The PDK used here is ASAP7 with modified .lib files: the timing, capacitance and power values were changed, while the .lef, .gds and wire RC files are unchanged. All results below are for the modified .lib, and differ from what the original PDK gives.

### config.mk
export PLATFORM = asap7
export DESIGN_NAME = iq_settle_detect
export DESIGN_NICKNAME = d
export VERILOG_FILES = /design/src/rtl/iq_settle_detect.sv
export SDC_FILE = /design/constraint.sdc
export NUM_CORES = 1
export LEC_CHECK = 0
export BC_NLDM_LIB_FILES = /design/modified/asap7sc7p5t_AO_RVT_FF_nldm_211120.lib /design/modified/asap7sc7p5t_INVBUF_RVT_FF_nldm_220122.lib /design/modified/asap7sc7p5t_OA_RVT_FF_nldm_211120.lib /design/modified/asap7sc7p5t_SIMPLE_RVT_FF_nldm_211120.lib /design/modified/asap7sc7p5t_SEQ_RVT_FF_nldm_220123.lib
export BUFFER_PORTS_ARGS = -buffer_cell BUFx4_ASAP7_75t_R
export CAP_MARGIN = 10
export CELL_PAD_IN_SITES_DETAIL_PLACEMENT = 1
export CELL_PAD_IN_SITES_GLOBAL_PLACEMENT = 1
export CORE_MARGIN = 2
export CORE_UTILIZATION = 54
export CORNER = BC
export CTS_CLUSTER_DIAMETER = 20
export DETAILED_ROUTE_END_ITERATION = 16
export GPL_TIMING_DRIVEN = 1
export PLACE_DENSITY = 0.95
export SLEW_MARGIN = 5
export SYNTH_ARGS = -nofsm -noshare
export SYNTH_HDL_FRONTEND = slang
export SYNTH_SLANG_ARGS = --single-unit
### constraint.sdc
# times in ps, capacitances in fF
create_clock -name clk -period 1860 [get_ports clk]
set_clock_uncertainty 20 [all_clocks]
set_input_delay 186 -clock clk [delete_from_list [all_inputs] [get_ports clk]]
set_output_delay 186 -clock clk [all_outputs]
set_load 1 [all_outputs]
### src/rtl/iq_settle_detect.sv
// Convergence monitor for the IQ compensator weights: tracks per-window peak-to-peak
// spans of Wr/Wj and freezes the compensator once they stay quiet long enough.
module iq_settle_detect #(
    parameter int unsigned W_WIDTH        = 13,
    parameter int unsigned WIN_LEN        = 64,
    parameter int unsigned STABLE_WINDOWS = 4,
    parameter int unsigned MAX_WINDOWS    = 32
) (
    input  logic                      clk,
    input  logic                      RESETn,
    input  logic                      enable,
    input  logic                      sample_valid,
    input  logic signed [W_WIDTH-1:0] Wr,
    input  logic signed [W_WIDTH-1:0] Wj,
    input  logic        [7:0]         thresh,
    output logic                      freeze_iqcomp,
    output logic                      settled,
    output logic                      timeout,
    output logic        [1:0]         state,
    output logic        [7:0]         win_count
);

    localparam int unsigned CW = $clog2(WIN_LEN);
    localparam int unsigned SW = W_WIDTH + 1;

    typedef enum logic [1:0] {
        StIdle    = 2'b00,
        StTrack   = 2'b01,
        StSettled = 2'b10,
        StTimeout = 2'b11
    } state_e;

    state_e                      state_q, state_d;
    logic signed [W_WIDTH-1:0]   min_r_q, min_r_d, max_r_q, max_r_d;
    logic signed [W_WIDTH-1:0]   min_j_q, min_j_d, max_j_q, max_j_d;
    logic        [CW-1:0]        samp_cnt_q, samp_cnt_d;
    logic        [3:0]           stable_q, stable_d;
    logic        [7:0]           win_q, win_d;
    logic                        settled_q, timeout_q, freeze_q;

    logic                        first_smp, last_smp, quiet;
    logic signed [W_WIDTH-1:0]   nxt_min_r, nxt_max_r, nxt_min_j, nxt_max_j;
    logic        [SW-1:0]        span_r, span_j;

    assign first_smp = (samp_cnt_q == '0);
    assign last_smp  = (samp_cnt_q == CW'(WIN_LEN - 1));

    // Extremes including the sample on the bus, so the closing sample counts toward its window
    assign nxt_min_r = (first_smp || (Wr < min_r_q)) ? Wr : min_r_q;
    assign nxt_max_r = (first_smp || (Wr > max_r_q)) ? Wr : max_r_q;
    assign nxt_min_j = (first_smp || (Wj < min_j_q)) ? Wj : min_j_q;
    assign nxt_max_j = (first_smp || (Wj > max_j_q)) ? Wj : max_j_q;

    // One extra bit keeps max - min non-negative over the full signed range
    assign span_r = {nxt_max_r[W_WIDTH-1], nxt_max_r} - {nxt_min_r[W_WIDTH-1], nxt_min_r};
    assign span_j = {nxt_max_j[W_WIDTH-1], nxt_max_j} - {nxt_min_j[W_WIDTH-1], nxt_min_j};
    assign quiet  = (32'(span_r) <= 32'(thresh)) && (32'(span_j) <= 32'(thresh));

    always_comb begin
        state_d    = state_q;
        min_r_d    = min_r_q;
        max_r_d    = max_r_q;
        min_j_d    = min_j_q;
        max_j_d    = max_j_q;
        samp_cnt_d = samp_cnt_q;
        stable_d   = stable_q;
        win_d      = win_q;

        unique case (state_q)
            StIdle: begin
                if (enable) state_d = StTrack;
            end
            StTrack: begin
                if (sample_valid) begin
                    min_r_d    = nxt_min_r;
                    max_r_d    = nxt_max_r;
                    min_j_d    = nxt_min_j;
                    max_j_d    = nxt_max_j;
                    samp_cnt_d = samp_cnt_q + CW'(1);
                    if (last_smp) begin
                        stable_d = quiet ? stable_q + 4'd1 : 4'd0;
                        win_d    = (win_q == 8'hff) ? 8'hff : win_q + 8'd1;
                        if (stable_d == 4'(STABLE_WINDOWS)) begin
                            state_d = StSettled;
                        end else if (win_d == 8'(MAX_WINDOWS)) begin
                            state_d = StTimeout;
                        end
                    end
                end
            end
            default: ;
        endcase

        // Abort from any state wins over a coincident sample and discards the partial window
        if (!enable) begin
            state_d    = StIdle;
            min_r_d    = '0;
            max_r_d    = '0;
            min_j_d    = '0;
            max_j_d    = '0;
            samp_cnt_d = '0;
            stable_d   = '0;
            win_d      = '0;
        end
    end

    always_ff @(posedge clk or negedge RESETn) begin
        if (!RESETn) begin
            state_q    <= StIdle;
            min_r_q    <= '0;
            max_r_q    <= '0;
            min_j_q    <= '0;
            max_j_q    <= '0;
            samp_cnt_q <= '0;
            stable_q   <= '0;
            win_q      <= '0;
            settled_q  <= 1'b0;
            timeout_q  <= 1'b0;
            freeze_q   <= 1'b0;
        end else begin
            state_q    <= state_d;
            min_r_q    <= min_r_d;
            max_r_q    <= max_r_d;
            min_j_q    <= min_j_d;
            max_j_q    <= max_j_d;
            samp_cnt_q <= samp_cnt_d;
            stable_q   <= stable_d;
            win_q      <= win_d;
            settled_q  <= (state_d == StSettled);
            timeout_q  <= (state_d == StTimeout);
            freeze_q   <= (state_d == StSettled) || (state_d == StTimeout);
        end
    end

    assign state         = state_q;
    assign settled       = settled_q;
    assign timeout       = timeout_q;
    assign freeze_iqcomp = freeze_q;
    assign win_count     = win_q;

endmodule

### asap7_excerpts/config.mk
# From asap7/config.mk (excerpt)
# The design's config.mk overrides what is set with ?=.
export DONT_USE_CELLS          = *x1p*_ASAP7* *xp*_ASAP7*
export DONT_USE_CELLS          += SDF* ICG*
export MIN_ROUTING_LAYER       ?= M2
export MIN_CLK_ROUTING_LAYER   ?= M4
export MAX_ROUTING_LAYER       ?= M7
### asap7_excerpts/tech.lef
# From asap7/lef/asap7_tech_1x_201209.lef (excerpt)
LAYER M1
  TYPE ROUTING ;
  DIRECTION VERTICAL ;
  PITCH 0.036 ;
  WIDTH 0.018 ;
END M1
LAYER M2
  TYPE ROUTING ;
  DIRECTION HORIZONTAL ;
  WIDTH 0.018 ;
  PITCH 0.045 0.036 ;
END M2
LAYER M3
  TYPE ROUTING ;
  DIRECTION VERTICAL ;
  PITCH 0.036 ;
  WIDTH 0.018 ;
END M3
LAYER M4
  TYPE ROUTING ;
  DIRECTION HORIZONTAL ;
  PITCH 0.048 ;
  WIDTH 0.024 ;
END M4
LAYER M5
  TYPE ROUTING ;
  DIRECTION VERTICAL ;
  PITCH 0.048 ;
  WIDTH 0.024 ;
END M5
LAYER M6
  TYPE ROUTING ;
  DIRECTION HORIZONTAL ;
  PITCH 0.064 ;
  WIDTH 0.032 ;
END M6
LAYER M7
  TYPE ROUTING ;
  DIRECTION VERTICAL ;
  PITCH 0.064 ;
  WIDTH 0.032 ;
  TYPE ROUTING ;
  DIRECTION VERTICAL ;
END M7
# From asap7/lef/asap7sc7p5t_28_R_1x_220121a.lef (excerpt)
SITE asap7sc7p5t
  CLASS CORE ;
  SIZE 0.054 BY 0.270 ;
END asap7sc7p5t
### asap7_excerpts/setRC.tcl
# From asap7/setRC.tcl (excerpt)
# Resistance in kohm and capacitance in fF, per um of wire. Final timing uses extracted values instead.
set_layer_rc -layer M2 -resistance 4.62311E-02 -capacitance 1.84542E-01
set_layer_rc -layer M3 -resistance 3.63251E-02 -capacitance 1.53955E-01
set_layer_rc -layer M4 -resistance 2.03083E-02 -capacitance 1.89434E-01
set_layer_rc -layer M5 -resistance 1.93005E-02 -capacitance 1.71593E-01
set_layer_rc -layer M6 -resistance 1.18619E-02 -capacitance 1.76146E-01
set_layer_rc -layer M7 -resistance 1.25311E-02 -capacitance 1.47030E-01
set_wire_rc -signal -resistance 3.23151E-02 -capacitance 1.73323E-01
set_wire_rc -clock -resistance 5.13971E-02 -capacitance 1.44549E-01
### asap7_excerpts/modified/cells.lib
/* Modified .lib (not the original ASAP7 values) */
/* Excerpt of the modified library that the flow read. It holds, for a selection of cell families,
   the type with the most instances after synthesis of the first run. Some cells of the worst setup
   path after layout of the first run are included. Delay tables are given for some arcs of that
   path, cut to the rows and columns near its slews and loads. Where several tables fit an arc's
   edges, the slowest sets its delay; tables that set no delay on this path are left out. Further
   tables are examples, with their first few index points only. All files have the units and
   conditions of the first. Everything else is left out. */
/* /design/modified/asap7sc7p5t_AO_RVT_FF_nldm_211120.lib (modified) */
library (asap7sc7p5t_AO_RVT_FF_nldm_211120) {
  delay_model : table_lookup;
  capacitive_load_unit (1,ff);
  leakage_power_unit : "1pW";
  time_unit : "1ps";
  voltage_unit : "1V";
  nom_voltage : 0.77;
  lu_table_template (delay_template_7x7_x1) {
    variable_1 : input_net_transition;
    variable_2 : total_output_net_capacitance;
  }
  cell (AO21x1_ASAP7_75t_R) {
    area : 0.08748;
    leakage_power () {
      value : 77.9143;
    }
    pin (Y) {
      direction : output;
      function : "(A1 * A2) + (B)";
      max_capacitance : 46.08;
    }
    pin (A1) {
      direction : input;
      capacitance : 0.76881;
    }
    pin (A2) {
      direction : input;
      capacitance : 0.786375;
    }
    pin (B) {
      direction : input;
      capacitance : 0.786734;
    }
  }
  cell (AOI211x1_ASAP7_75t_R) {
    area : 0.17496;
    pin (Y) {
      direction : output;
      function : "(!A1 * !B * !C) + (!A2 * !B * !C)";
      max_capacitance : 46.08;
      timing () {
        related_pin : "A2";
        timing_sense : negative_unate;
        timing_type : combinational;
        cell_fall (delay_template_7x7_x1) {
          index_1 ("80, 160, 320");
          index_2 ("5.76, 11.52");
          values ( \
            "49.5331, 71.142", \
            "64.3529, 91.6889", \
            "83.9673, 119.851" \
          );
        }
      }
    }
    pin (A1) {
      direction : input;
      capacitance : 1.13555;
    }
    pin (A2) {
      direction : input;
      capacitance : 1.23628;
    }
    pin (B) {
      direction : input;
      capacitance : 1.20909;
    }
    pin (C) {
      direction : input;
      capacitance : 1.314;
    }
  }
}
/* /design/modified/asap7sc7p5t_INVBUF_RVT_FF_nldm_220122.lib (modified) */
library (asap7sc7p5t_INVBUF_RVT_FF_nldm_211120) {
  lu_table_template (delay_template_7x7_x1) {
    variable_1 : input_net_transition;
    variable_2 : total_output_net_capacitance;
  }
  cell (BUFx2_ASAP7_75t_R) {
    area : 0.0729;
    leakage_power () {
      value : 79.1505;
    }
    pin (Y) {
      direction : output;
      function : "A";
      max_capacitance : 92.16;
    }
    pin (A) {
      direction : input;
      capacitance : 0.646287;
    }
  }
  cell (BUFx4_ASAP7_75t_R) {
    area : 0.10206;
    pin (Y) {
      direction : output;
      function : "A";
      max_capacitance : 184.32;
      timing () {
        related_pin : "A";
        timing_sense : positive_unate;
        timing_type : combinational;
        cell_rise (delay_template_7x7_x1) {
          index_1 ("5, 10, 20");
          index_2 ("11.52, 23.04, 46.08");
          values ( \
            "25.8604, 34.2156, 50.2445", \
            "27.5657, 35.9006, 51.9143", \
            "30.6319, 38.985, 55.0236" \
          );
        }
      }
    }
    pin (A) {
      direction : input;
      capacitance : 0.651802;
    }
  }
  cell (INVx1_ASAP7_75t_R) {
    area : 0.04374;
    leakage_power () {
      value : 40.7702;
    }
    pin (Y) {
      direction : output;
      function : "!A";
      max_capacitance : 46.08;
      timing () {
        related_pin : "A";
        timing_sense : negative_unate;
        timing_type : combinational;
        cell_rise (delay_template_7x7_x1) {
          index_1 ("5, 10, 20");
          index_2 ("0.72, 1.44");
          values ( \
            "7.56765, 10.4451", \
            "9.72121, 12.8954", \
            "12.7689, 16.9853" \
          );
        }
      }
    }
    pin (A) {
      direction : input;
      capacitance : 0.594833;
    }
  }
}
/* /design/modified/asap7sc7p5t_OA_RVT_FF_nldm_211120.lib (modified) */
library (asap7sc7p5t_OA_RVT_FF_nldm_211120) {
  lu_table_template (delay_template_7x7_x1) {
    variable_1 : input_net_transition;
    variable_2 : total_output_net_capacitance;
  }
  power_lut_template (power_template_7x7_x1) {
    variable_1 : input_transition_time;
    variable_2 : total_output_net_capacitance;
  }
  cell (OA211x2_ASAP7_75t_R) {
    area : 0.11664;
    leakage_power () {
      value : 98.883;
    }
    pin (Y) {
      direction : output;
      function : "(A1 * B * C) + (A2 * B * C)";
      max_capacitance : 92.16;
      timing () {
        related_pin : "B";
        timing_sense : positive_unate;
        timing_type : combinational;
        when : "(A1 * A2 * C)";
        cell_fall (delay_template_7x7_x1) {
          index_1 ("5, 10");
          index_2 ("2.88, 5.76, 11.52");
          values ( \
            "38.9762, 45.2414, 55.7461", \
            "41.1412, 47.4208, 57.9226" \
          );
        }
      }
      internal_power () {
        related_pin : "C";
        when : "(!A1 * A2 * B)";
        rise_power (power_template_7x7_x1) {
          index_1 ("5, 10, 20");
          index_2 ("1.44, 2.88");
          values ( \
            "0.222521, 0.228338", \
            "0.220458, 0.226078", \
            "0.217896, 0.222645" \
          );
        }
      }
    }
    pin (A1) {
      direction : input;
      capacitance : 0.589871;
    }
    pin (A2) {
      direction : input;
      capacitance : 0.621757;
    }
    pin (B) {
      direction : input;
      capacitance : 0.476349;
    }
    pin (C) {
      direction : input;
      capacitance : 0.487514;
    }
  }
}
/* /design/modified/asap7sc7p5t_SIMPLE_RVT_FF_nldm_211120.lib (modified) */
library (asap7sc7p5t_SIMPLE_RVT_FF_nldm_250407) {
  lu_table_template (delay_template_7x7) {
    variable_1 : input_net_transition;
    variable_2 : total_output_net_capacitance;
  }
  power_lut_template (power_template_7x7) {
    variable_1 : input_transition_time;
    variable_2 : total_output_net_capacitance;
  }
  cell (AND2x2_ASAP7_75t_R) {
    area : 0.08748;
    cell_leakage_power : 139.826;
    leakage_power () {
      value : 139.826;
    }
    pin (Y) {
      direction : output;
      function : "(A * B)";
      max_capacitance : 92.16;
    }
    pin (A) {
      direction : input;
      capacitance : 0.565527;
    }
    pin (B) {
      direction : input;
      capacitance : 0.577011;
    }
  }
  cell (AND3x1_ASAP7_75t_R) {
    area : 0.08748;
    pin (Y) {
      direction : output;
      function : "(A * B * C)";
      max_capacitance : 46.08;
      timing () {
        related_pin : "B";
        timing_sense : positive_unate;
        timing_type : combinational;
        cell_rise (delay_template_7x7) {
          index_1 ("10, 20, 40");
          index_2 ("0.72, 1.44");
          values ( \
            "19.8448, 22.7535", \
            "21.9288, 24.8536", \
            "24.953, 27.9568" \
          );
        }
      }
    }
    pin (A) {
      direction : input;
      capacitance : 0.653322;
    }
    pin (B) {
      direction : input;
      capacitance : 0.612447;
    }
    pin (C) {
      direction : input;
      capacitance : 0.645417;
    }
  }
  cell (FAx1_ASAP7_75t_R) {
    area : 0.20412;
    pin (CON) {
      direction : output;
      function : "(!A * !B) + (!A * !CI) + (!B * !CI)";
      max_capacitance : 46.08;
      timing () {
        related_pin : "CI";
        timing_sense : negative_unate;
        timing_type : combinational;
        when : "(!A * B)";
        cell_rise (delay_template_7x7) {
          index_1 ("40, 80, 160");
          index_2 ("0.72, 1.44, 2.88");
          values ( \
            "19.582, 23.6025, 30.4768", \
            "25.3717, 30.6445, 39.5417", \
            "33.6012, 40.3231, 51.8218" \
          );
        }
      }
    }
    pin (SN) {
      direction : output;
      function : "(A * B * !CI) + (A * !B * CI) + (!A * B * CI) + (!A * !B * !CI)";
      max_capacitance : 46.08;
    }
    pin (A) {
      direction : input;
      capacitance : 2.28847;
    }
    pin (B) {
      direction : input;
      capacitance : 2.51102;
    }
    pin (CI) {
      direction : input;
      capacitance : 1.84944;
    }
  }
  cell (MAJx2_ASAP7_75t_R) {
    area : 0.13122;
    cell_leakage_power : 148.269;
    leakage_power () {
      value : 148.269;
    }
    pin (Y) {
      direction : output;
      function : "(A * B) + (A * C) + (B * C)";
      max_capacitance : 92.16;
    }
    pin (A) {
      direction : input;
      capacitance : 0.7393;
    }
    pin (B) {
      direction : input;
      capacitance : 1.40078;
    }
    pin (C) {
      direction : input;
      capacitance : 1.20631;
    }
  }
  cell (NAND2x1_ASAP7_75t_R) {
    area : 0.08748;
    cell_leakage_power : 54.7671;
    leakage_power () {
      value : 54.7671;
    }
    pin (Y) {
      direction : output;
      function : "(!A) + (!B)";
      max_capacitance : 46.08;
      timing () {
        related_pin : "A";
        timing_sense : negative_unate;
        timing_type : combinational;
        cell_rise (delay_template_7x7) {
          index_1 ("20, 40");
          index_2 ("2.88, 5.76, 11.52");
          values ( \
            "20.2651, 28.5681, 45.0335", \
            "26.8701, 36.1692, 52.6349" \
          );
        }
      }
    }
    pin (A) {
      direction : input;
      capacitance : 1.39188;
    }
    pin (B) {
      direction : input;
      capacitance : 1.39391;
    }
  }
  cell (NOR2x1_ASAP7_75t_R) {
    area : 0.08748;
    cell_leakage_power : 37.6158;
    leakage_power () {
      value : 37.6158;
    }
    pin (Y) {
      direction : output;
      function : "(!A * !B)";
      max_capacitance : 46.08;
      timing () {
        related_pin : "A";
        timing_sense : negative_unate;
        timing_type : combinational;
        cell_fall (delay_template_7x7) {
          index_1 ("5, 10, 20, 40");
          index_2 ("0.72, 1.44, 2.88");
          values ( \
            "9.0565, 11.3762, 15.8527", \
            "11.017, 13.3596, 17.8628", \
            "13.9991, 16.9686, 21.9491", \
            "18.0201, 21.928, 28.4006" \
          );
        }
      }
    }
    pin (A) {
      direction : input;
      capacitance : 0.926024;
    }
    pin (B) {
      direction : input;
      capacitance : 0.938561;
    }
  }
  cell (OR2x2_ASAP7_75t_R) {
    area : 0.08748;
    cell_leakage_power : 87.5752;
    leakage_power () {
      value : 87.5752;
    }
    pin (Y) {
      direction : output;
      function : "(A) + (B)";
      max_capacitance : 92.16;
    }
    pin (A) {
      direction : input;
      capacitance : 0.591343;
    }
    pin (B) {
      direction : input;
      capacitance : 0.589203;
    }
  }
  cell (OR5x1_ASAP7_75t_R) {
    area : 0.11664;
    pin (Y) {
      direction : output;
      function : "(A) + (B) + (C) + (D) + (E)";
      max_capacitance : 46.08;
      timing () {
        related_pin : "E";
        timing_sense : positive_unate;
        timing_type : combinational;
        cell_fall (delay_template_7x7) {
          index_1 ("10, 20");
          index_2 ("1.44, 2.88, 5.76");
          values ( \
            "41.1929, 47.1814, 57.035", \
            "42.8829, 48.863, 58.7019" \
          );
        }
      }
    }
    pin (A) {
      direction : input;
      capacitance : 0.58436;
    }
    pin (B) {
      direction : input;
      capacitance : 0.538152;
    }
    pin (C) {
      direction : input;
      capacitance : 0.536088;
    }
    pin (D) {
      direction : input;
      capacitance : 0.536506;
    }
    pin (E) {
      direction : input;
      capacitance : 0.578498;
    }
  }
  cell (TIEHIx1_ASAP7_75t_R) {
    area : 0.04374;
    cell_leakage_power : 1.16754;
    leakage_power () {
      value : 1.16754;
    }
    pin (H) {
      direction : output;
      function : "1";
    }
  }
  cell (XNOR2x2_ASAP7_75t_R) {
    area : 0.16038;
    cell_leakage_power : 135.841;
    leakage_power () {
      value : 135.841;
    }
    pin (Y) {
      direction : output;
      function : "(A * B) + (!A * !B)";
      max_capacitance : 92.16;
      timing () {
        related_pin : "B";
        timing_sense : non_unate;
        timing_type : combinational;
        cell_rise (delay_template_7x7) {
          index_1 ("10, 20, 40");
          index_2 ("1.44, 2.88");
          values ( \
            "29.1423, 32.1789", \
            "32.6723, 35.707", \
            "37.4986, 40.5363" \
          );
        }
      }
      internal_power () {
        related_pin : "B";
        rise_power (power_template_7x7) {
          index_1 ("5, 10");
          index_2 ("1.44, 2.88, 5.76");
          values ( \
            "2.02439, 2.05634, 2.08345", \
            "2.00505, 2.03509, 2.06386" \
          );
        }
      }
    }
    pin (A) {
      direction : input;
      capacitance : 1.17964;
    }
    pin (B) {
      direction : input;
      capacitance : 1.10563;
    }
  }
}
/* /design/modified/asap7sc7p5t_SEQ_RVT_FF_nldm_220123.lib (modified) */
library (asap7sc7p5t_SEQ_RVT_FF_nldm_220123) {
  lu_table_template (delay_template_7x7) {
    variable_1 : input_net_transition;
    variable_2 : total_output_net_capacitance;
  }
  power_lut_template (passive_power_template_7x1) {
    variable_1 : input_transition_time;
  }
  cell (DFFASRHQNx1_ASAP7_75t_R) {
    area : 0.37908;
    leakage_power () {
      value : 192.578;
    }
    pin (QN) {
      direction : output;
      function : "IQN";
      max_capacitance : 46.08;
      timing () {
        related_pin : "CLK";
        timing_sense : non_unate;
        timing_type : rising_edge;
        cell_rise (delay_template_7x7) {
          index_1 ("5, 10, 20");
          index_2 ("0.72, 1.44, 2.88");
          values ( \
            "43.5938, 47.7614, 54.6404", \
            "45.3816, 49.5612, 56.4434", \
            "48.5768, 52.7569, 59.6385" \
          );
        }
      }
    }
    pin (CLK) {
      direction : input;
      capacitance : 0.4629;
      internal_power () {
        when : "(!D * !RESETN * !SETN * !QN)";
        rise_power (passive_power_template_7x1) {
          index_1 ("5, 10, 20");
          values ( \
            "0.30105, 0.296694, 0.292475" \
          );
        }
      }
    }
    pin (D) {
      direction : input;
      capacitance : 0.573555;
    }
    pin (RESETN) {
      direction : input;
      capacitance : 0.738676;
    }
    pin (SETN) {
      direction : input;
      capacitance : 1.0713;
    }
    ff (IQN,IQNN) {
      clear : "!SETN";
      clocked_on : "CLK";
      next_state : "!D";
      preset : "!RESETN";
    }
  }
}
# results with the modified .lib
# --- Cells and area after synthesis of the first run, for the excerpt's cell types ---
synth_cell_usage:
  columns: ["cell", "count", "area_um2"]
  rows:
  - ["OA211x2", 89, 10.381]
  - ["INVx1", 87, 3.805]
  - ["AO21x1", 76, 6.648]
  - ["DFFASRHQNx1", 74, 28.052]
  - ["NAND2x1", 66, 5.774]
  - ["BUFx2", 59, 4.301]
  - ["XNOR2x2", 52, 8.340]
  - ["NOR2x1", 47, 4.112]
  - ["OR2x2", 39, 3.412]
  - ["AND2x2", 38, 3.324]
  - ["AND3x1", 30, 2.624]
  - ["MAJx2", 19, 2.493]
  - ["AOI211x1", 14, 2.449]
  - ["OR5x1", 7, 0.816]
  - ["FAx1", 2, 0.408]
  - ["TIEHIx1", 1, 0.044]
  - ["types not in the excerpt (33)", 353, 46.846]
  - ["all cells", 1053, 133.830]

# --- Cell delays on the worst setup path of the routed design of the first run ---
# With extracted wires. A load is pins plus wire; the timer also models wire resistance, so a delay can differ from the table's value at that load.
layout_launch:
  kind: "input port to flip-flop"
  input_arrival_ps: 186.0
layout_path_arcs:
  columns: ["cell", "pins", "edges", "input_wire_delay_ps", "input_slew_ps", "fanout", "output_load_fF", "cell_delay_ps", "t_out_ps"]
  rows:
  - ["BUFx4", "A to Y", "rise to rise", 0.1, 0.2, 15, 14.75, 25.5, 211.5]
  - ["XNOR2x2", "B to Y", "rise to fall", 2.8, 30.9, 2, 1.70, 39.6, 253.9]
  - ["OR5x1", "E to Y", "fall to fall", 0.1, 13.6, 2, 3.16, 48.5, 302.5]
  - ["OA31x2", "A1 to Y", "fall to fall", 0.5, 29.1, 9, 7.93, 41.3, 344.4]
  - ["NOR2x1", "A to Y", "fall to rise", 0.7, 36.5, 5, 4.82, 31.9, 376.9]
  - ["AO21x1", "B to Y", "rise to rise", 0.3, 60.2, 25, 24.17, 68.9, 446.1]
  - ["AOI211x1", "A2 to Y", "rise to fall", 0.9, 143.9, 4, 6.09, 62.6, 509.7]
  - ["FAx1", "CI to CON", "fall to rise", 0.5, 81.2, 2, 1.84, 33.2, 543.4]
  - ["XOR2x2", "A to Y", "rise to rise", 0.2, 44.2, 1, 1.43, 42.8, 586.4]
  - ["XNOR2x2", "B to Y", "rise to rise", 0.2, 13.8, 2, 2.57, 32.8, 619.3]
  - ["XOR2x1", "B to Y", "rise to rise", 0.2, 16.4, 2, 1.64, 24.8, 644.3]
  - ["AND3x1", "B to Y", "rise to rise", 0.1, 21.9, 1, 1.19, 24.1, 668.5]
  - ["NOR2x1", "A to Y", "rise to fall", 0.1, 13.4, 2, 2.07, 16.6, 685.2]
  - ["OR4x1", "B to Y", "fall to fall", 0.1, 20.3, 1, 0.99, 32.4, 717.7]
  - ["AO221x1", "B1 to Y", "fall to fall", 0.1, 13.1, 1, 0.84, 19.5, 737.3]
  - ["AO21x1", "A2 to Y", "fall to fall", 0.1, 8.7, 1, 1.07, 14.1, 751.5]
  - ["OA211x2", "B to Y", "fall to fall", 0.2, 8.1, 5, 7.01, 47.4, 799.1]
  - ["NAND2x1", "A to Y", "fall to rise", 3.4, 38.0, 3, 2.98, 26.5, 829.0]
  - ["OA21x2", "A2 to Y", "rise to rise", 0.2, 31.0, 1, 0.63, 27.3, 856.5]
layout_capture:
  arrival_time_ps: 856.5
  required_time_ps: 1875.3
  path_slack_ps: 1018.8

# results with the modified .lib
==> results of run 1 <==
-- synthesized netlist by cell type, types with 2 or more instances --
cell type	number	share of area
OR3x1	23	0.015
XOR2x2	34	0.041
AO21x1	76	0.050
NOR2x1	47	0.031
AO32x1	14	0.012
OR2x2	39	0.025
OR5x1	7	0.0061
AO31x2	6	0.010
AOI221x1	9	0.014
AO22x1	19	0.019
OA22x2	6	0.0065
BUFx2	59	0.032
AOI211x1	14	0.018
AND2x2	38	0.025
XNOR2x2	52	0.062
MAJx2	19	0.019
AO221x1	31	0.034
AND5x1	8	0.0070
XNOR2x1	12	0.016
AO211x2	8	0.014
NOR3x1	13	0.016
OAI21x1	14	0.012
OA21x2	48	0.037
AND4x1	26	0.020
BUFx6f	2	0.0022
FAx1	2	0.0031
DFFASRHQNx1	74	0.21
AND3x1	30	0.020
AOI21x1	11	0.0096
NAND3x1	3	0.0036
NAND2x1	66	0.043
AOI22x1	9	0.0098
OA211x2	89	0.078
OA33x2	2	0.0022
OA222x2	2	0.0026
OA221x2	2	0.0035
OR4x1	13	0.0099
BUFx4f	4	0.0035
BUFx3	20	0.013
INVx1	87	0.028
OA31x2	7	0.011
-- metal layers --
| metal | wire, um | part of all wire | vias up |
|---|---|---|---|
| M1 | - | - | 3864 |
| M2 | 1220 | 0.37 | 6031 |
| M3 | 1640 | 0.50 | 677 |
| M4 | 404 | 0.12 | 43 |
| M5 | 51 | 0.015 | 0 |
| M6 | 0 | 0 | 0 |
| M7 | 0 | 0 | - |
-- final cells by class --
type / instances / area [um^2]
clock buffers: 9 / 0.919
clock inverters: 7 / 0.977
fillers: 1738 / 100
inverters: 88 / 3.86
multi-input cells: 805 / 95.1
flip-flops and latches: 74 / 28.1
well taps: 114 / 3.32
tie cells: 74 / 3.24
repair buffers: 52 / 5.28
-- flip-flops by register name, summed over array words and instances (netlist names), 4 cells and up --
register,cells
min_r_q,13
stable_q,4
samp_cnt_q,6
win_count,8
min_j_q,13
max_j_q,13
max_r_q,13
-- per-stage QoR --
stage / setup WS [ps] / cell area (um^2) / power, mW / instances / util
floorplan: 1087 / 137 / 0.188 / 1126 / -
global placement: 988 / 139 / 0.198 / 1207 / 0.576
detailed placement: 973 / 139 / 0.200 / 1207 / 0.576
CTS: 1026 / 141 / 0.243 / 1223 / 0.584
global route: 1003 / 141 / 0.251 / 1223 / 0.584
finish: 1019 / 141 / 0.243 / 1223 / 0.584
-- worst max path at each step --
| stage | start | end | cells past startpoint |
|---|---|---|---|
| floorplan | Wj[1] | stable_q[3] | 21 |
| global placement | Wr[9] | state[0] | 19 |
| detailed placement | Wr[9] | state[0] | 19 |
| CTS | Wr[9] | state[0] | 19 |
| global route | Wr[9] | state[0] | 19 |
| finish | Wr[9] | state[0] | 19 |
-- kinds of logic (layout without fill, tap and decap cells) --
kind of cell / Yosys count / count (layout) / share of synthesized area
AOI/OAI and AO/OA: 371 / 371 / 0.347
other: 1 / 74 / 0.000327
adders and majority gates: 21 / 21 / 0.0217
xor gates and xnor gates: 99 / 99 / 0.120
buffers and inverters: 173 / 156 / 0.0797
DFF: 74 / 74 / 0.210
and+or+nand+nor: 314 / 314 / 0.222
-- power breakdown --
part / total [mW] / switching [mW] / leakage [nW] / internal, mW
logic: 0.157 / 0.0692 / 68.9 / 0.0877
registers: 0.0436 / 0.00667 / 7.78 / 0.0369
clock network: 0.0428 / 0.0262 / 1.40 / 0.0166
total: 0.243 / 0.102 / 78.1 / 0.141
==> run summary, run 1 <==
Clock sink total: 74
Total GRT Usage: 0.101
Area grow syn2layout: 5.14%
Routed vias: 10600
Hold Crit Endpoint: stable_q[0]
Slew Limit Fails: 0
Seq/Total Area, Yosys: 0.210
Layout cell share with drive strength beyond 1: 0.383
Status: finished clean
# diodes: 0
Die X: 19.7 um
Slowest cell on the critical path: AO21x1
Worst hold path depth: 1
Worst R2R Setup Slack: 1101 ps
Final setup fails: 0
Rel. slew slack: 0.265
CP Data Required Time: 1875 ps
Ys flop type: DFFASRHQNx1
Wire per inst: 2.71 um
Setup TNS: 0 ps
Hold Violations, Final: 0
CTS tree: done
DR DRC count: 0
Largest net degree at the start of global routing: 75
Static Leak: 78.1 nW
Ys async rst share: 1.00
Hold buffer count at CTS: 0
Via density per instance: 8.68
Cells after synthesis: 1053
Total Nets Final: 1144
Reg clk slew, reported paths: 20 ps
Max VDD drop: 0.706 mV
Max-cap viol count: 0
Number of global-route vias before repair: 9715
Crit path cell chain: BUFx4 > XNOR2x2 > OR5x1 > OA31x2 > NOR2x1 > AO21x1 > AOI211x1 > FAx1 > XOR2x2 > XNOR2x2 > XOR2x1 > AND3x1 > NOR2x1 > OR4x1 > AO221x1 > AO21x1 > OA211x2 > NAND2x1 > OA21x2
Port Buffers: 50
Warnings from Yosys: 1
M2 Use GR: 0.241
CP Capture Type: flop
Post-synth cell types: 49
CP top delay family: compound AO/OA/AOI/OAI gates
Cell Area, Synth: 134 um^2
Skew-Pair Late Insertion Delay: 53 ps
M4 Use GR: 0.0300
Crit path DAT: 857 ps
Total die area: 390 um^2
First DRT Iteration DRCs: 367
CTS Root Cell: BUFx4
Final Cycle Share: 0.452
CTS H-tree depth: 3
Min-delay src: stable_q[0]
Worst-margin pin slew: 235 ps
Grt M3 use: 0.204
RD Place Congestion: 0.592
Total grt overflow: 0
Leading cell types in the layout, fill and taps excluded: 89 x OA211x2, 87 x INVx1, 76 x AO21x1
GRT busiest layer: M2
Global-route wire length before repair: 5190 um
Setup Buffers After CTS: 0
Syn Area/Cell: 0.127 um^2
Min cycle time layout: 841 ps
Reg-to-reg endpoint: state[0]
Hold_ws: 45.0 ps
Beginning of the worst register-to-register path: max_r_q[4]
CTS Buf Count: 9
I/O pin count: 51
Largest stage delay, worst path: 69 ps
Commonest non-fill, non-tap cell in the layout: OA211x2
Power per cell area: 1730 nW/um^2
Initial Util: 0.555
Peak Freq: 1190 MHz
Max Buffers Root-to-Sink: 2
Placeable Area: 241 um^2
Reg2Reg Depth: 18
RSZ-0062 raised after global routing: no
Die Ht: 19.7 um
Tightest Hold Check Type: flop to flop
Critical path fanouts, max: 25
Kind of critical path: input port to flop
DP Wirelength: 2440 um
Startpoint type of the worst setup path: input port
Row Count: 57
DRT Wirelength: 3320 um
DR pass1 iterations: 5
Post-CTS Resized: 0
Antenna viol nets, final: 0
Yosys reg bits: 74
Buffers & Inverters on Critical Path: 1
Power figures use the tool's default switching activity.
==> run 2: changes to the inputs <==
Settings changed: ABC_AREA set to 1, CORE_UTILIZATION 54 to 50.
Clock period 1860 ps to 870 ps, I/O delays scaled along.
# results with the modified .lib
==> run 2 against run 1 <==
Clock-buffer cell count up 1. First-iteration DRC count is 63% lower. Via count is 0.39% lower. Clock power is 83% higher. Final cell count increased by 11%. Global-route usage decreased by 1.1 points. Non-clock buffer count grew 8. Sequential power is 94% higher.
==> run summary, run 2 <==
Post-synth cell types: 43
Worst-margin pin slew: 189 ps
# diodes: 0
Cells after synthesis: 1154
Hold buffer count at CTS: 0
Initial Util: 0.515
Warnings from Yosys: 1
Kind of critical path: flop to flop
Area contributors post-synth: DFFASRHQNx1 20%, AOI21x1 15%, NAND2x1 8.0%, AO21x1 6.9%, NOR2x1 6.6%
Max-cap viol count: 0
Total grt overflow: 0
Min cycle time layout: 666 ps
# fillers: 1984
CP Capture Type: flop
Global-route wire length before repair: 5110 um
Max Buffers Root-to-Sink: 2
Post-synth top area share: 0.204
Area grow syn2layout: 5.97%
Port Buffers: 50
Die X: 20.6 um
CTS H-tree depth: 3
Total die area: 423 um^2
Peak Freq: 1500 MHz
Startpoint type of the worst setup path: flop
Power per cell area: 3500 nW/um^2
RSZ-0062 raised after global routing: no
Row Count: 60
Skew-Pair Late Insertion Delay: 52 ps
Layout cell share with drive strength beyond 1: 0.194
Setup TNS: 0 ps
Ys flop type: DFFASRHQNx1
Wire per inst: 2.34 um
I/O pin count: 51
Ys async rst share: 1.00
Total GRT Usage: 0.0896
CP Data Required Time: 885 ps
Critical path fanouts, max: 14
CTS Buf Count: 9
CTS Root Cell: BUFx4
Number of global-route vias before repair: 10200
Tightest Hold Check Type: input port to asynchronous set/reset pin
Static Leak: 72.5 nW
Leading cell types in the layout, fill and taps excluded: 180 x AOI21x1, 144 x INVx1, 125 x NAND2x1
Seq/Total Area, Yosys: 0.204
Hold Violations, Final: 0
Beginning of the worst register-to-register path: min_r_q[7]
DR pass1 iterations: 4
Max VDD drop: 1.12 mV
Status: finished clean
Antenna viol nets, final: 0
Cell Area, Synth: 137 um^2
Reg-to-reg endpoint: state[0]
Post-CTS Resized: 0
Setup Buffers After CTS: 0
Syn Area/Cell: 0.119 um^2
Placeable Area: 267 um^2
Die Ht: 20.6 um
Commonest cells post-synth: 180 x AOI21x1, 142 x INVx1, 125 x NAND2x1
Rel. slew slack: 0.409
Routed vias: 10600
DR DRC count: 0
Most frequent cell after synthesis: AOI21x1
First DRT Iteration DRCs: 134
DP Wirelength: 2510 um
Cells after DPL: 1347
Reg2Reg Depth: 26
RD Place Congestion: 0.592
Clock sink total: 74
Post-Layout Cell Count: 1361
Reg clk slew, reported paths: 20 ps
Crit path DAT: 680 ps
Total Nets Final: 1278
Yosys reg bits: 74
Final setup fails: 0
DRT Wirelength: 3180 um
Slew Limit Fails: 0
Final Cycle Share: 0.765
Largest net degree at the start of global routing: 75
Worst R2R Setup Slack: 205 ps
Via density per instance: 7.77
Largest area contributor in the netlist: DFFASRHQNx1
CTS tree: done
Commonest non-fill, non-tap cell in the layout: AOI21x1
## run 2: cell count changes in the layout (fill, tap and decap cells not counted), sizes merged, moves of 23 or more
cell	change
AND4	-26
OA21	-44
AO21	+38
AOI21	+169
NAND2	+71
INV	+65
AO221	-31
OA211	-88
OR2	-38
OAI21	+35
OR3	-23
XOR2	-29
XNOR2	-26
NOR2	+79
## run 2: logic make-up (layout without fill, tap and decap cells)
group / count (synthesis) / in the layout / synth area share
AO/OA/AOI/OAI: 451 / 451 / 0.379
AND/OR/NAND/NOR: 343 / 343 / 0.243
buffers and inverters: 215 / 229 / 0.0953
flip-flops: 74 / 74 / 0.204
XOR/XNOR: 44 / 44 / 0.0521
adder cells (fa/ha/maj): 26 / 26 / 0.0259
other: 1 / 74 / 0.000319
## run 2: metal layers
layer / routed length [um] / vias to the layer above / track usage
M5: 49 / 0 / 0.0139
M3: 1650 / 595 / 0.192
M7: 0 / - / 0
M2: 1140 / 5951 / 0.204
M6: 0 / 0 / 0
M1: - / 3967 / -
M4: 341 / 61 / 0.0223
## run 2: worst max-delay path, cell delays in order (launching register included)
cell	delay, ps
DFFASRHQNx1	72
XNOR2x1	35
NOR2x1	21
NAND2x1	21
NOR2x2	13
AOI21x1	27
NAND2x2	42
AOI21x1	19
NOR2x2	18
OAI21x1	16
INVx1	20
FAx1	20
INVx1	32
AO21x1	28
AOI21x1	27
NAND2x1	17
AOI21x1	11
NOR2x1	20
NAND2x1	22
NOR3x1	21
NAND2x1	13
NOR2x1	14
AOI21x1	13
AOI21x1	17
AO31x2	20
NAND2x1	12
AND3x2	28
## run 2: metrics by stage
stage                      util  instance area, um^2  power, mW  worst slack [ps]  hold slack (ps)
after detailed placement  0.540                  144      0.430               181             32.2
final                     0.545                  145      0.508               205             23.7
after CTS                 0.545                  145      0.508               210             32.5
after global routing      0.545                  145      0.525               183             30.4
after floorplan               -                  140      0.401               246             29.7
after global placement    0.539                  144      0.424               183             31.4
## run 2: worst max path at each step
stage / start / end / slack (ps) / depth (start not counted)
floorplan: Wr[7] / state[0] / 246 / 28
global placement: Wj[10] / state[0] / 183 / 25
detailed placement: Wr[10] / state[0] / 181 / 26
CTS: min_r_q[6] / state[0] / 210 / 26
global route: min_r_q[6] / state[0] / 183 / 26
finish: min_r_q[7] / state[0] / 205 / 26
## run 2: layout make-up
class | instances | area (um^2) | area share
Tie cell | 74 | 3.24 | 0.0222
Clock buffer | 10 | 1.09 | 0.00752
Tap cell | 120 | 3.50 | 0.0241
Clock inverter | 4 | 0.262 | 0.00180
Sequential cell | 74 | 28.1 | 0.193
Inverter | 155 | 7.04 | 0.0484
Timing Repair Buffer | 60 | 6.18 | 0.0425
Multi-Input combinational cell | 864 | 96.1 | 0.661
## run 2: power breakdown
group | total [mW] | leakage (nW) | internal [mW] | switching, mW
logic | 0.345 | 63.9 | 0.142 | 0.203
registers | 0.0848 | 7.65 | 0.0752 | 0.00958
clock network | 0.0784 | 0.966 | 0.0342 | 0.0441
==> run 3: changes to the inputs <==
Settings changed: CORE_UTILIZATION 50 to 45, PLACE_DENSITY 0.95 to 0.91.
Clock period 870 ps to 550 ps, I/O delays scaled along.
# results with the modified .lib
==> run 3 against run 2 <==
The flow now finishes with violations (setup timing). Clock power grew 94%. Global-route usage grew 3.5 points. Non-clock buffer count grew 261. Wire length grew 61%. Fmax grew 13%. Sequential power grew 51%. Sequential cell count is the same. Register-to-register slack lost 250 ps. Hold slack lost 19 ps.
==> run summary, run 3 (synthesis results as in run 2) <==
Power per cell area: 5840 nW/um^2
Flop pwr share: 0.129
Global-route wire length before repair: 7220 um
I/O pin count: 51
CTS tree: done
CTS H-tree depth: 3
DR pass1 iterations: 4
Total GRT Usage: 0.125
CTS Buf Count: 9
Largest net degree at the start of global routing: 75
Util after Layout: 0.567
NetSw: 492 uW
M4 Wirelength: 619 um
Rel. slew slack: 0.412
RSZ-0062 raised after global routing: yes
Reg clk slew, reported paths: 23 ps
Leading cell types in the layout, fill and taps excluded: 255 x BUFx3, 180 x AOI21x1, 137 x INVx1
Switching part of the total: 0.494
Placeable Area: 300 um^2
Cells after DPL: 1591
Via density per instance: 8.19
CTS Root Cell: BUFx4
Tightest Hold Check Type: input port to asynchronous set/reset pin
Design internal power: 503 uW
Clk pwr share: 0.152
Total Nets Final: 1539
DR DRC count: 0
Die Ht: 21.5 um
Peak Freq: 1690 MHz
# fillers: 2228
Final Cycle Share: 1.08
Critical path fanouts, max: 16
Initial Util: 0.457
Hold Violations, Final: 0
RD Place Congestion: 0.582
Routed vias: 13400
Row Count: 64
Startpoint type of the worst setup path: flop
Static Leak: 94.9 nW
M3 wire len: 2740 um
Skew-Pair Late Insertion Delay: 55 ps
Combinational power share: 0.719
Status: complete, but fails checks
Wl on M2: 1550 um
Final setup fails: 8
Max Buffers Root-to-Sink: 2
Slew Limit Fails: 0
CP Capture Type: flop
Total die area: 461 um^2
Wire per inst: 3.14 um
Die X: 21.5 um
# diodes: 0
Kind of critical path: flop to flop
Crit path DAT: 611 ps
Post-route setup slack: -41.5 ps
DP Wirelength: 3180 um
Failing checks: setup timing
Setup TNS: -227 ps
First DRT Iteration DRCs: 291
Area grow syn2layout: 24.1%
DRT Wirelength: 5120 um
Post-Layout Cell Count: 1632
Commonest non-fill, non-tap cell in the layout: BUFx3
Number of global-route vias before repair: 12300
Clock sink total: 74
CP Data Required Time: 569 ps
Port Buffers: 50
Layout cell share with drive strength beyond 1: 0.348
Total grt overflow: 0
Antenna viol nets, final: 0
Max-cap viol count: 0
Min cycle time layout: 592 ps
Worst-margin pin slew: 188 ps
Max VDD drop: 1.63 mV
[run 3: cell types whose count changed in the layout (fill, tap and decap cells not counted), moves of 2 or more]
cell,change
BUFx6f,+12
NAND2x1,-4
AO21x2,+2
BUFx3,+247
NOR2x1,-7
NOR2x2,+7
INVx1,-7
BUFx2,+2
INVx2,+5
AO21x1,-2
NAND2x2,+4
[run 3: final timing paths]
kind                                     from            end  slack [ps]  depth (start not counted)
worst max-delay path               min_j_q[9]       state[0]         -42                         25
min in group clk                       enable   win_count[7]          10                          3
worst min register to register  samp_cnt_q[4]  samp_cnt_q[4]          35                          1
worst max register to register     min_j_q[9]       state[0]         -42                         25
worst min-delay path                   RESETn     min_j_q[9]           5                          2
max in group asynchronous              RESETn     max_r_q[2]         449                          2
[run 3: layout make-up]
cell class / instances / area, um^2 / share of cell area
tie cells: 74 / 3.24 / 0.0190
repair buffers: 321 / 29.6 / 0.174
well taps: 128 / 3.73 / 0.0219
flip-flops and latches: 74 / 28.1 / 0.165
inverters: 155 / 7.12 / 0.0418
clock buffers: 10 / 1.09 / 0.00642
clock inverters: 6 / 0.802 / 0.00471
multi-input cells: 864 / 96.8 / 0.568
[run 3: worst max-delay path, stage by stage (launching register included)]
cell,delay [ps]
DFFASRHQNx1,65
XNOR2x2,35
NOR2x1,16
NAND2x1,16
NOR2x1,18
NAND2x1,16
AOI21x1,16
AND2x6,34
BUFx3,26
AO21x1,21
AOI21x1,16
NOR2x2,22
NAND2x2,19
INVx1,13
AO21x1,20
AO21x1,18
NAND2x1,13
AOI21x1,12
INVx1,17
NOR2x1,18
NAND2x1,15
AO21x1,16
AOI21x1,19
AO31x2,20
NAND2x1,12
AND3x2,27
[run 3: repair_timing]
item / 4_1_cts / 5_1_grt
setup endpoints to repair: 5 / 8
hold endpoints to repair: 4 / 18
gates resized for setup: 12 / 5
setup buffers: 11 / 12
cloned: 0 / 0
pin swaps: 37 / 19
hold buffers: 1 / 1
[run 3: power by group through the flow]
stage               logic [mW]  registers (mW)  clock network (mW)
finish                   0.716           0.128               0.152
floorplan                0.502           0.134                   0
CTS                      0.686           0.127               0.149
global route             0.729           0.128               0.159
global placement         0.651           0.131                   0
detailed placement       0.666           0.131                   0
[run 3: metal layers]
| metal | part of all wire | up-vias | global-route usage |
|---|---|---|---|
| M7 | 0.00078 | - | 0.000983 |
| M3 | 0.53 | 1271 | 0.286 |
| M4 | 0.12 | 204 | 0.0271 |
| M2 | 0.30 | 7388 | 0.256 |
| M6 | 0 | 2 | 0 |
| M5 | 0.041 | 2 | 0.0287 |
| M1 | - | 4492 | - |
[run 3: per-stage QoR]
stage	total power, mW	cell area (um^2)	setup WS (ps)	hold slack [ps]
3_5_place_dp	0.797	166	-35.3	33.4
4_1_cts	0.963	169	-17.9	0.316
6_report	0.996	170	-41.5	4.71
5_1_grt	1.02	170	-45.8	5.25
3_3_place_gp	0.782	166	-13.0	31.1
2_1_floorplan	0.636	141	-18.0	15.1
